===== src/rtl/div_pkg.sv =====
// Shared types and helpers for the sequential divider.
package div_pkg;

    localparam int DIV_WIDTH_DEFAULT = 64;
    // Widest operand the sign helper supports; narrower operands are zero-extended into it.
    localparam int DIV_MAX_WIDTH     = 128;

    typedef enum logic [1:0] {
        IDLE = 2'd0,
        RUN  = 2'd1,
        ZERO = 2'd2,
        DONE = 2'd3
    } div_state_t;

    // Two's-complement negate when requested; callers truncate back to their own width.
    function automatic logic [DIV_MAX_WIDTH-1:0] div_cond_negate(
        input logic [DIV_MAX_WIDTH-1:0] value,
        input logic                     negate
    );
        logic [DIV_MAX_WIDTH-1:0] result;
        if (negate) begin
            result = ~value + {{(DIV_MAX_WIDTH-1){1'b0}}, 1'b1};
        end else begin
            result = value;
        end
        return result;
    endfunction

endpackage


===== src/rtl/div_step.sv =====
// One combinational restoring-division iteration: shift {rem,quo} left, trial subtract, select.
module div_step
    import div_pkg::*;
#(
    parameter int WIDTH = DIV_WIDTH_DEFAULT
) (
    input  logic [WIDTH-1:0] rem,
    input  logic [WIDTH-1:0] quo,
    input  logic [WIDTH-1:0] divisor_mag,
    output logic [WIDTH-1:0] next_rem,
    output logic [WIDTH-1:0] next_quo
);

    logic [WIDTH:0] shifted_s;
    logic [WIDTH:0] trial_s;
    logic           fits_s;

    // Shifted remainder is < 2*divisor, so the WIDTH+1-bit difference never overflows its sign bit.
    always_comb begin
        shifted_s = {rem, quo[WIDTH-1]};
        trial_s   = shifted_s + ~{1'b0, divisor_mag} + {{WIDTH{1'b0}}, 1'b1};
        fits_s    = ~trial_s[WIDTH];
        if (fits_s) begin
            next_rem = trial_s[WIDTH-1:0];
        end else begin
            next_rem = shifted_s[WIDTH-1:0];
        end
        next_quo = {quo[WIDTH-2:0], fits_s};
    end

endmodule


===== src/rtl/seq_divider.sv =====
// Multi-cycle radix-2 restoring divider producing quotient and remainder, unsigned or signed.
// Define SEQ_DIVIDER_EARLY_OUT_EN to take the two-cycle short path whenever |dividend| < |divisor|.
module seq_divider
    import div_pkg::*;
#(
    parameter int WIDTH = DIV_WIDTH_DEFAULT
) (
    input  logic             clk,
    input  logic             reset,
    input  logic             start,
    input  logic             signed_op,
    input  logic [WIDTH-1:0] dividend,
    input  logic [WIDTH-1:0] divisor,
    output logic             busy,
    output logic             done,
    output logic [WIDTH-1:0] quotient,
    output logic [WIDTH-1:0] remainder,
    output logic             div_by_zero
);

    localparam int               CNT_W     = $clog2(WIDTH) + 1;
    localparam logic [CNT_W-1:0] LAST_STEP = CNT_W'(WIDTH);
    localparam logic [CNT_W-1:0] ZERO_HOLD = CNT_W'(1);
    localparam logic [CNT_W-1:0] CNT_ONE   = CNT_W'(1);

    div_state_t       state_r;
    logic [CNT_W-1:0] count_r;
    logic [WIDTH-1:0] rem_r;
    logic [WIDTH-1:0] quo_r;
    logic [WIDTH-1:0] divisor_mag_r;
    logic [WIDTH-1:0] dividend_r;
    logic             neg_quo_r;
    logic             neg_rem_r;
    logic             divisor_zero_r;

    logic             dividend_neg_s;
    logic             divisor_neg_s;
    logic [WIDTH-1:0] dividend_mag_s;
    logic [WIDTH-1:0] divisor_mag_s;
    logic             divisor_zero_s;
    logic             short_path_s;
    logic [WIDTH-1:0] next_rem_s;
    logic [WIDTH-1:0] next_quo_s;
    logic [WIDTH-1:0] quo_fixed_s;
    logic [WIDTH-1:0] rem_fixed_s;

    // Operand magnitudes and the short-path decision, evaluated on the live inputs at capture
    always_comb begin
        dividend_neg_s = signed_op & dividend[WIDTH-1];
        divisor_neg_s  = signed_op & divisor[WIDTH-1];
        dividend_mag_s = WIDTH'(div_cond_negate(DIV_MAX_WIDTH'(dividend), dividend_neg_s));
        divisor_mag_s  = WIDTH'(div_cond_negate(DIV_MAX_WIDTH'(divisor), divisor_neg_s));
        divisor_zero_s = (divisor == {WIDTH{1'b0}});
`ifdef SEQ_DIVIDER_EARLY_OUT_EN
        if (divisor_zero_s || (dividend_mag_s < divisor_mag_s)) begin
            short_path_s = 1'b1;
        end else begin
            short_path_s = 1'b0;
        end
`else
        short_path_s = divisor_zero_s;
`endif
    end

    // Sign fixup applied to the final magnitudes
    always_comb begin
        quo_fixed_s = WIDTH'(div_cond_negate(DIV_MAX_WIDTH'(quo_r), neg_quo_r));
        rem_fixed_s = WIDTH'(div_cond_negate(DIV_MAX_WIDTH'(rem_r), neg_rem_r));
    end

    div_step #(
        .WIDTH(WIDTH)
    ) u_step (
        .rem        (rem_r),
        .quo        (quo_r),
        .divisor_mag(divisor_mag_r),
        .next_rem   (next_rem_s),
        .next_quo   (next_quo_s)
    );

    // Control FSM, iteration datapath and registered outputs
    always_ff @(posedge clk) begin
        if (reset) begin
            state_r        <= IDLE;
            count_r        <= {CNT_W{1'b0}};
            rem_r          <= {WIDTH{1'b0}};
            quo_r          <= {WIDTH{1'b0}};
            divisor_mag_r  <= {WIDTH{1'b0}};
            dividend_r     <= {WIDTH{1'b0}};
            neg_quo_r      <= 1'b0;
            neg_rem_r      <= 1'b0;
            divisor_zero_r <= 1'b0;
            busy           <= 1'b0;
            done           <= 1'b0;
            quotient       <= {WIDTH{1'b0}};
            remainder      <= {WIDTH{1'b0}};
            div_by_zero    <= 1'b0;
        end else begin
            case (state_r)
                IDLE, DONE: begin
                    done <= 1'b0;
                    if (start) begin
                        rem_r          <= {WIDTH{1'b0}};
                        quo_r          <= dividend_mag_s;
                        divisor_mag_r  <= divisor_mag_s;
                        dividend_r     <= dividend;
                        neg_quo_r      <= dividend_neg_s ^ divisor_neg_s;
                        neg_rem_r      <= dividend_neg_s;
                        divisor_zero_r <= divisor_zero_s;
                        count_r        <= {CNT_W{1'b0}};
                        busy           <= 1'b1;
                        state_r        <= short_path_s ? ZERO : RUN;
                    end else begin
                        busy <= 1'b0;
                    end
                end
                // Short path: held two cycles so its latency is fixed regardless of cause
                ZERO: begin
                    if (count_r == ZERO_HOLD) begin
                        quotient    <= {WIDTH{1'b0}};
                        remainder   <= dividend_r;
                        div_by_zero <= divisor_zero_r;
                        done        <= 1'b1;
                        busy        <= 1'b0;
                        state_r     <= DONE;
                    end else begin
                        count_r <= count_r + CNT_ONE;
                    end
                end
                RUN: begin
                    if (count_r == LAST_STEP) begin
                        quotient    <= quo_fixed_s;
                        remainder   <= rem_fixed_s;
                        div_by_zero <= 1'b0;
                        done        <= 1'b1;
                        busy        <= 1'b0;
                        state_r     <= DONE;
                    end else begin
                        rem_r   <= next_rem_s;
                        quo_r   <= next_quo_s;
                        count_r <= count_r + CNT_ONE;
                    end
                end
                default: begin
                    state_r <= IDLE;
                    busy    <= 1'b0;
                    done    <= 1'b0;
                end
            endcase
        end
    end

endmodule


===== config.mk =====
export PLATFORM = asap7
export DESIGN_NAME = seq_divider
export DESIGN_NICKNAME = d
export VERILOG_FILES = /design/src/rtl/div_pkg.sv /design/src/rtl/div_step.sv /design/src/rtl/seq_divider.sv
export SDC_FILE = /design/constraint.sdc
export NUM_CORES = 1
export LEC_CHECK = 0
export BUFFER_PORTS_ARGS = -buffer_cell BUFx2_ASAP7_75t_R
export CAP_MARGIN = 20
export CORE_ASPECT_RATIO = 1.5
export CORE_MARGIN = 1
export CORE_UTILIZATION = 50
export CORNER = BC
export CTS_CLUSTER_DIAMETER = 20
export DETAILED_ROUTE_END_ITERATION = 10
export PLACE_DENSITY = 0.8
export SYNTH_ARGS = -nofsm -noshare
export SYNTH_HDL_FRONTEND = slang
export SYNTH_HIERARCHICAL = 1
export SYNTH_MINIMUM_KEEP_SIZE = 0
export SYNTH_SLANG_ARGS = --single-unit

===== constraint.sdc =====
# times in ps, capacitances in fF
create_clock -name clk -period 840 [get_ports clk]
set_input_delay 168 -clock clk [delete_from_list [all_inputs] [get_ports clk]]
set_output_delay 168 -clock clk [all_outputs]
set_load 3 [all_outputs]

-- Word level (Yosys, flattened, before mapping)
Cells that the tools add are included.
- add/subtract/negate cells: 7
- $mul: 0
- div/mod/pow operators: 0
- magnitude comparators: 0
- equality and inequality tests: 10
- shift operators: 0
- mux-type cells: 35
- bitwise gates (word level): 9
- reductions and logical operators: 11
- operator list (operator ; count):
    $mux W64 ; 13
    $pmux W64 S2 ; 4
    $add A64 B1 Y64 const B ; 4
    $not A64 Y64 ; 4
    $add A65 B1 Y65 const B ; 1
    $add A65 B65 Y65 ; 1
    $not A64 Y65 ; 1
    $logic_not A64 Y1 ; 1
    $mux W7 ; 3
    $pmux W7 S3 ; 1
    $reduce_and A3 Y1 ; 4
    $ne A2 B2 Y1 const B ; 5
    $mux W2 ; 4
    $add A7 B1 Y7 const B ; 1
    $eq A7 B1 Y1 const B ; 1
    $eq A7 B7 Y1 const B ; 1
    $mux W1 ; 6
    $pmux W1 S3 ; 2
    $pmux W2 S3 ; 1
    $eq A2 B2 Y1 const B ; 2
    $reduce_and A2 Y1 ; 2
    $reduce_bool A2 Y1 ; 2
    $and A1 B1 Y1 ; 2
    $eq A2 B1 Y1 const B ; 1
    other kinds (5) ; 5
- flip-flop bits (word level): 399
- latch bits: 0
- RAM bits: 0
- memory bits (read-only): 0
- input port bits: 132
- output and inout bits: 131
- logic and storage cells: 86
- memories kept: 0

-- Longest topological paths before layout
Gate-level depths: netlist of run 1.
- word-level depth: 6
- depth in mapped cells: 19
- depth with buffers taken out: 17

-- Cells and area by module
The synthesis of run 1 kept the hierarchy.
- modules (own cells, without submodules) (module ; instances ; cells an instance ; area an instance (sq um) ; sequential area each (sq um)):
    seq_divider ; 1 ; 2955 ; 362.998 ; 116.348
    div_step ; 1 ; 1022 ; 108.359 ; 0.000

-- Least setup slack after synthesis of run 1
OpenSTA, ideal clock, no wires.
- kind: register -> register
- start point: register rem_r[0]
- end point: register rem_r[42]
- setup time: 15.1 ps
- data arrival time: 396.7 ps
- required time: 824.9 ps
- path slack: 428.2 ps
- cell stages (with the launch flop): 19
- buffers on the path: 2
- period minus slack after synthesis: 411.8 ps
- cell sequence: DFFHQNx1 INVx1 INVx1 FAx1 MAJx2 MAJx2 AO22x2 OR4x1 AOI21x1 OA31x2 OA31x2 XOR2x2 INVx3 BUFx6f BUFx12f NAND2x2 XNOR2x1 AND3x1 OA21x2
- cells in the longest elaborated chain, start to end: 5
- ends and longest elaborated chain (element ; RTL line ; RTL):
    start, declared ; seq_divider.sv:28 ; logic [WIDTH-1:0] rem_r;
    start signal, assigned ; seq_divider.sv:86 ; rem_r <= {WIDTH{1'b0}};
    start signal, assigned ; seq_divider.sv:103 ; rem_r <= {WIDTH{1'b0}};
    start signal, assigned ; seq_divider.sv:139 ; rem_r <= next_rem_s;
    $add A65 B65 Y65 ; div_step.sv:21 ; trial_s = shifted_s + ~{1'b0, divisor_mag} + {{WIDTH{1'b0}}, 1'b1};
    $add A65 B1 Y65 ; div_step.sv:21 ;
    $mux W64 ; div_step.sv:23 ; if (fits_s) begin
    named net next_rem_s[42] ; seq_divider.sv:42 ; logic [WIDTH-1:0] next_rem_s;
    $mux W64 ; seq_divider.sv:131 ; if (count_r == LAST_STEP) begin
    $pmux W64 S2 ; seq_divider.sv:99 ; case (state_r)
The timed path passes the listed nets, and every way through them passes these cells. The select of a mux whose other input is x is not followed.
A chain may end at the register's enable or synchronous reset.

-- Worst setup path after layout of run 1
- start point: input reset
- end point: register quo_r[0]
- RTL lines (element ; RTL line ; RTL):
    start, declared ; seq_divider.sv:9 ; input logic reset,
    end signal, assigned ; seq_divider.sv:87 ; quo_r <= {WIDTH{1'b0}};
    end signal, assigned ; seq_divider.sv:104 ; quo_r <= dividend_mag_s;
    end signal, assigned ; seq_divider.sv:140 ; quo_r <= next_quo_s;
    end, declared ; seq_divider.sv:29 ; logic [WIDTH-1:0] quo_r;
No word-level cell between the ends.

==> flow_metrics.py, run 1 <==
metrics = {
    "cts": {
        "numCtsBuffers": 22,
        "clock_tree.buffer_depth": 3,
        "post_cts_resized": 0,
        "cts-hold-fix-buffers": 0,
        "post-cts-setup-buffer-count": 0,
        "cts_root_buf": "BUFx8",
        "cts_tree": "done",
        "cts.clk_slew.worst_paths_ps": 16,
        "cts.sinks": 399,
        "insertion_delay_ps": 75,
        "htreeDepth": 1,
    },
    "floorplanning": {
        "fp.coreArea_um2": 932,
        "start_util_pct": 50.6,
        "dieHeight_um": 39.6,
        "die-area_mm2": 0.00107,
        "die_w_um": 27.1,
        "rows": 138,
        "io_pins": 263,
    },
    "worst_setup_path": {
        "worstPathRequired_ps": 906,
        "cp.arrival_ps": 592,
        "path_class": "in2reg",
        "cp_max_fo": 163,
        "cp-end-kind": "register",
        "cp-start-kind": "primary input",
    },
    "layout": {
        "synthToLayoutAreaGrowth_pct": 3.51,
        "antenna_cells": 0,
        "most-common-layout-cells": "446 x INVx1, 398 x DFFHQNx1, 354 x AO21x1",
        "nNetsFinal": 4102,
        "fillCellCount": 4837,
        "multi_input_area_um2": 312,
        "final_common_cell": "INVx1",
        "regArea_um2": 116,
        "drive_gt1_share_pct": 39.2,
        "post-route-util_pct": 52.4,
    },
    "status": {
        "violations": "slew limit",
        "outcome": "finished with violations",
    },
    "sta": {
        "hold_viol_final": 0,
        "drv_slew": 29,
        "setup_viol": 0,
        "rsz0062_at_grt": "no",
        "fin_setup_tns_ps": 0,
        "finClkSkew_ps": 8.87,
        "fin_crit_sh_pct": 62.6,
        "worst_slew_pin_slew_ps": 330,
        "min_period_ps": 526,
        "maxSlewHeadroom_pct": -3.12,
        "clock.fmax_mhz": 1900,
        "whs_ps": 35.1,
        "fin_ws_ps": 314,
    },
    "global_routing": {
        "track_usage_pct": 12.7,
        "grt_pass1_wl_mm": 17.5,
        "grt_pass1_vias": 31933,
        "grt_start_max_net_pins": 164,
        "grt_overflow": 0,
    },
    "drt": {
        "wl_m3_mm": 6.30,
        "routed_wirelength_mm": 12.0,
        "drt_iter0_markers": 1087,
        "routedWlPerCell_um": 2.81,
        "firstDrtPassIters": 5,
        "drc": 0,
        "vias": 36322,
        "m2Wirelength_mm": 3.87,
        "wl_m4_mm": 1.12,
        "antenna_left": 0,
        "viasPerCell": 8.53,
    },
    "placed_design": {
        "dp_hpwl_mm": 9.35,
        "io_buffers": 262,
        "finalWeightedCongestion": 0.651,
        "dp_slack_ps": 339,
    },
    "synthesis": {
        "async_reset_ff_share_pct": 0,
        "syn_avg_cell_area_um2": 0.119,
        "syn_area_um2": 471,
        "synth_cell_types": 52,
        "ys_warn_count": 33,
        "ys_ff_latch": 399,
        "synth_nets": 4110,
        "ys_dominant_reg_cell": "DFFHQNx1",
        "synthCells": 3977,
        "ys_seq_area_share_pct": 24.7,
    },
    "pwr": {
        "max-vdd-ir-drop_v": 0.00472,
        "p_leak_nw": 358,
        "power_density_mw_per_mm2": 8080,
        "power_mw": 3.94,
    },
    "hold_path": {
        "min_path_type": "reg2reg",
    },
    "job": {
        "cap_violations": 0,
    },
}
synthesized netlist by cell type (12+ instances only):
| master | number | area share [%] |
|---|---|---|
| AO21x1 | 355 | 6.6 |
| AO221x1 | 50 | 1.5 |
| OR5x1 | 31 | 0.77 |
| XOR2x2 | 48 | 1.6 |
| OA21x2 | 191 | 4.1 |
| AND4x1 | 90 | 1.9 |
| XNOR2x2 | 332 | 11 |
| DFFHQNx1 | 399 | 25 |
| OR3x1 | 117 | 2.2 |
| AOI21x1 | 52 | 1.3 |
| XNOR2x1 | 20 | 0.74 |
| INVx1 | 447 | 4.1 |
| MAJx2 | 71 | 2.0 |
| OR2x2 | 54 | 1.0 |
| AND5x1 | 45 | 1.1 |
| OA211x2 | 201 | 5.0 |
| AO32x1 | 46 | 1.1 |
| AND3x1 | 290 | 5.4 |
| NAND2x1 | 182 | 3.4 |
| AOI211x1 | 33 | 1.2 |
| OAI21x1 | 56 | 1.4 |
| BUFx2 | 293 | 4.5 |
| NOR2x1 | 61 | 1.1 |
| OA31x2 | 12 | 0.56 |
| OR4x1 | 76 | 1.6 |
| AO22x1 | 25 | 0.70 |
| OAI22x1 | 44 | 1.4 |
| AND2x2 | 281 | 5.2 |
kinds of logic (layout without fill, tap and decap cells):
family          after synthesis  after routing  share of synthesized area (%)
xor+xnor                    400            400                           13.7
compound gates             1083           1083                           25.7
buf+inv                     760            767                           9.17
simple gates               1263           1263                           24.8
flops                       399            399                           24.7
fa+ha+maj                    72             72                           2.02
area by class of cell:
cell class / instances / area share (%)
multi-input cells: 2818 / 64.0
flip-flops and latches: 399 / 23.8
repair buffers: 279 / 4.35
inverters: 449 / 4.04
clock buffers: 32 / 1.86
well taps: 276 / 1.65
clock inverters: 7 / 0.281
layer usage:
metal  track usage, %  share of wire (%)  up-vias
M4               2.18                9.4      350
M5               4.49                5.5        4
M7             0.0671              0.059        -
M1                  -                  -    13819
M6              0.104              0.084        2
M3               28.7                 53     2393
M2               26.0                 32    19754
final timing paths:
path              depth (start not counted)                      start  slack (ps)                   endpoint
setup / recovery                          5                      reset         314      quo_r[0]$_SDFFE_PP0P_
hold / removal                            1  quotient[49]$_SDFFE_PP0P_          35  quotient[49]$_SDFFE_PP0P_
setup reg to reg                         17      rem_r[0]$_SDFFE_PP0P_         325     rem_r[58]$_SDFFE_PP0P_
hold reg to reg                           1  quotient[49]$_SDFFE_PP0P_          35  quotient[49]$_SDFFE_PP0P_
registers in the layout, summed over array words and instances, names as in the netlist:
register and flops:
quo_r 64, dividend_r 64, busy 1, divisor_zero_r 1, neg_quo_r 1, state_r 2, neg_rem_r 1, remainder 64
rem_r 64, div_by_zero 1, divisor_mag_r 64, done 1, count_r 7, quotient 64
critical path: stages:
cell	delay (ps)
BUFx2	36
INVx3	40
BUFx6f	37
BUFx6f	61
OA211x2	92
per-stage QoR:
stage	area, µm²	instances
after detailed placement	477	4221
final	488	4260
after global placement	477	4219
after CTS	488	4260
after floorplan	471	3977
after global routing	488	4260
power breakdown:
part,switching [mW],internal (mW)
sequential,0.160,0.999
clock,0.271,0.314
combinational,1.16,1.04
total,1.59,2.35
Note: power is estimated with default switching activity, not from simulation.
==> run 2: changes to the inputs <==
Settings changed: ABC_AREA set to 1.
Clock period 840 ps to 500 ps, I/O delays scaled along.
==> run 2 against run 1 <==
Against the previous run: the flow now finishes without violations; register-to-register slack worse by 240 ps; wire length up 34%; global-route usage up 1.6 points; largest cell class unchanged; clock skew up 1.2 ps; hold slack better by 1.5 ps; sequential share of layout area down 4.5 points.
==> flow_metrics.py, run 2 <==
metrics = {
    "status": {
        "outcome": "completed",
    },
    "synthesis": {
        "ys_dominant_reg_cell": "DFFHQNx1",
        "ys_ff_latch": 399,
        "async_reset_ff_share_pct": 0,
        "ys_top_cells_by_count": "838 x NAND2x1, 757 x INVx1, 646 x NOR2x1, 520 x OAI21x1, 494 x AOI21x1",
        "synth_nets": 5435,
        "netlist_top_cells_area": "DFFHQNx1 20%, NAND2x1 13%, OAI21x1 10%, AOI21x1 9.9%, NOR2x1 9.8%",
        "synth_most_common_cell": "NAND2x1",
        "syn_avg_cell_area_um2": 0.109,
        "ys_seq_area_share_pct": 20.1,
        "syn_area_um2": 579,
        "synth_cell_types": 43,
        "netlist.area_leader.share_pct": 20.1,
        "synthCells": 5302,
        "yosysTopAreaCell": "DFFHQNx1",
        "ys_warn_count": 33,
    },
    "hold_path": {
        "hold_start": "dividend_r[30]$_SDFFE_PP0P_",
        "min_path_type": "reg2reg",
        "min_to": "dividend_r[30]$_SDFFE_PP0P_",
        "hold_depth": 1,
    },
    "global_routing": {
        "grt_overflow": 0,
        "track_usage_pct": 14.3,
        "grt_pass1_vias": 40125,
        "grt_pass1_wl_mm": 23.0,
        "grt_start_max_net_pins": 75,
    },
    "floorplanning": {
        "die_w_um": 29.8,
        "rows": 154,
        "io_pins": 263,
        "fp.coreArea_mm2": 0.00115,
        "dieHeight_um": 43.7,
        "start_util_pct": 50.2,
        "die-area_mm2": 0.00130,
    },
    "layout": {
        "antenna_cells": 0,
        "final_common_cell": "NAND2x1",
        "post-route-util_pct": 52.0,
        "synthToLayoutAreaGrowth_pct": 3.59,
        "drive_gt1_share_pct": 21.4,
        "most-common-layout-cells": "838 x NAND2x1, 755 x INVx1, 645 x NOR2x1",
        "nNetsFinal": 5466,
    },
    "cts": {
        "post-cts-setup-buffer-count": 0,
        "cts_tree": "done",
        "cts.clk_slew.worst_paths_ps": 15,
        "cts-hold-fix-buffers": 0,
        "post_cts_resized": 0,
        "insertion_delay_ps": 76,
        "cts.sinks": 399,
        "cts_root_buf": "BUFx8",
        "clock_tree.buffer_depth": 3,
        "numCtsBuffers": 22,
        "htreeDepth": 1,
    },
    "placed_design": {
        "dp_hpwl_mm": 13.5,
        "io_buffers": 262,
        "finalWeightedCongestion": 0.673,
    },
    "worst_setup_path": {
        "cp-end-kind": "register",
        "crit_start": "quo_r[63]$_SDFFE_PP0P_",
        "worstPathRequired_ps": 567,
        "cp_max_fo": 33,
        "cp.arrival_ps": 483,
        "reg2reg_slack_ps": 84,
        "ff2ff_path_depth": 18,
        "path_class": "reg2reg",
        "timing.rr.start": "quo_r[63]$_SDFFE_PP0P_",
        "cp-start-kind": "register",
        "rr_endpoint": "rem_r[50]$_SDFFE_PP0P_",
    },
    "drt": {
        "routedWlPerCell_um": 2.79,
        "routed_wirelength_mm": 16.0,
        "antenna_left": 0,
        "drt_iter0_markers": 690,
        "viasPerCell": 7.65,
        "drc": 0,
        "firstDrtPassIters": 4,
        "vias": 43876,
    },
    "sta": {
        "worst_slew_pin_slew_ps": 235,
        "clock.fmax_mhz": 2400,
        "fin_setup_tns_ps": 0,
        "fin_crit_sh_pct": 83.2,
        "drv_slew": 0,
        "rsz0062_at_grt": "no",
        "hold_viol_final": 0,
        "maxSlewHeadroom_pct": 26.7,
        "finClkSkew_ps": 10.0,
        "min_period_ps": 416,
        "setup_viol": 0,
    },
    "job": {
        "cap_violations": 0,
    },
    "pwr": {
        "power_density_mw_per_mm2": 16400,
        "max-vdd-ir-drop_v": 0.00867,
        "p_leak_nw": 379,
    },
}
[run 2: cell count changes in the layout (fill, tap and decap cells not counted), sizes merged, moves of 110 or more]
cell,previous run,this run
AND2,282,154
AND3,290,136
AO21,355,245
AOI21,52,494
INV,453,777
NAND2,192,858
NOR2,61,668
OA211,201,6
OAI21,56,520
OR3,123,9
XNOR2,352,78
XOR2,48,219
[run 2: final cells by class]
class,count,area (µm²)
clock buffer,34,8.92
multi-input combinational,3807,402
sequential,399,116
fill,6101,554
inverter,774,34.2
clock inverter,5,1.06
tap,386,11.3
timing repair buffer,329,26.5
[run 2: report_power, final]
group          internal (mW)  switching, mW  leakage, nW
Clock                  0.509          0.463         9.32
Combinational           2.58           4.49          305
Sequential              1.56          0.259         64.9
[run 2: routing by layer]
| metal | vias to the layer above | wire (µm) | global-route usage, % | part of all wire [%] |
|---|---|---|---|---|
| M7 | - | 8 | 0.0677 | 0.050 |
| M6 | 2 | 1 | 0.00945 | 0.0063 |
| M5 | 2 | 1340 | 7.54 | 8.4 |
| M4 | 513 | 1390 | 1.98 | 8.7 |
| M3 | 2789 | 8450 | 32.6 | 53 |
| M2 | 23717 | 4790 | 27.2 | 30 |
| M1 | 16853 | - | - | - |
[run 2: cell families (layout without fill, tap and decap cells)]
group	after synthesis	in the layout	synth area share, %
and+or+nand+nor	1960	1960	31.0
AOI/OAI and AO/OA	1546	1546	30.0
buffers and inverters	1096	1142	10.6
DFF	399	399	20.1
xor gates and xnor gates	297	297	8.23
adders and majority gates	4	4	0.103
[run 2: worst max-delay path by stage]
| stage | to | cells past startpoint |
|---|---|---|
| after global placement | rem_r[57]$_SDFFE_PP0P_ | 18 |
| after detailed placement | rem_r[54]$_SDFFE_PP0P_ | 18 |
| after CTS | rem_r[50]$_SDFFE_PP0P_ | 18 |
| after floorplan | quo_r[0]$_SDFFE_PP0P_ | 19 |
| final | rem_r[50]$_SDFFE_PP0P_ | 18 |
| after global routing | rem_r[56]$_SDFFE_PP0P_ | 18 |
[run 2: critical path, stage by stage (launching register included)]
cell and delay (ps):
DFFHQNx1 48, INVx1 26, INVx1 16, NAND2x1 15
INVx1 11, FAx1 37, OAI21x1 17, AOI21x1 20
NAND2x1 10, AOI21x1 16, OAI21x1 14, AOI21x1 21
NOR3x2 35, BUFx6f 33, OAI21x1 21, OAI21x1 11
INVx1 8, OR4x1 14, AOI21x1 8
[run 2: stage by stage]
step	hold WS (ps)	cell area (µm²)	power, mW	cells	setup slack [ps]
3_5_place_dp	35.9	590	8.84	5694	94.7
5_1_grt	36.5	600	10.1	5734	78.1
3_3_place_gp	35.8	590	8.78	5694	99.3
6_report	36.6	600	9.87	5734	84.1
4_1_cts	36.0	600	9.78	5733	101
2_1_floorplan	34.8	579	8.24	5302	152
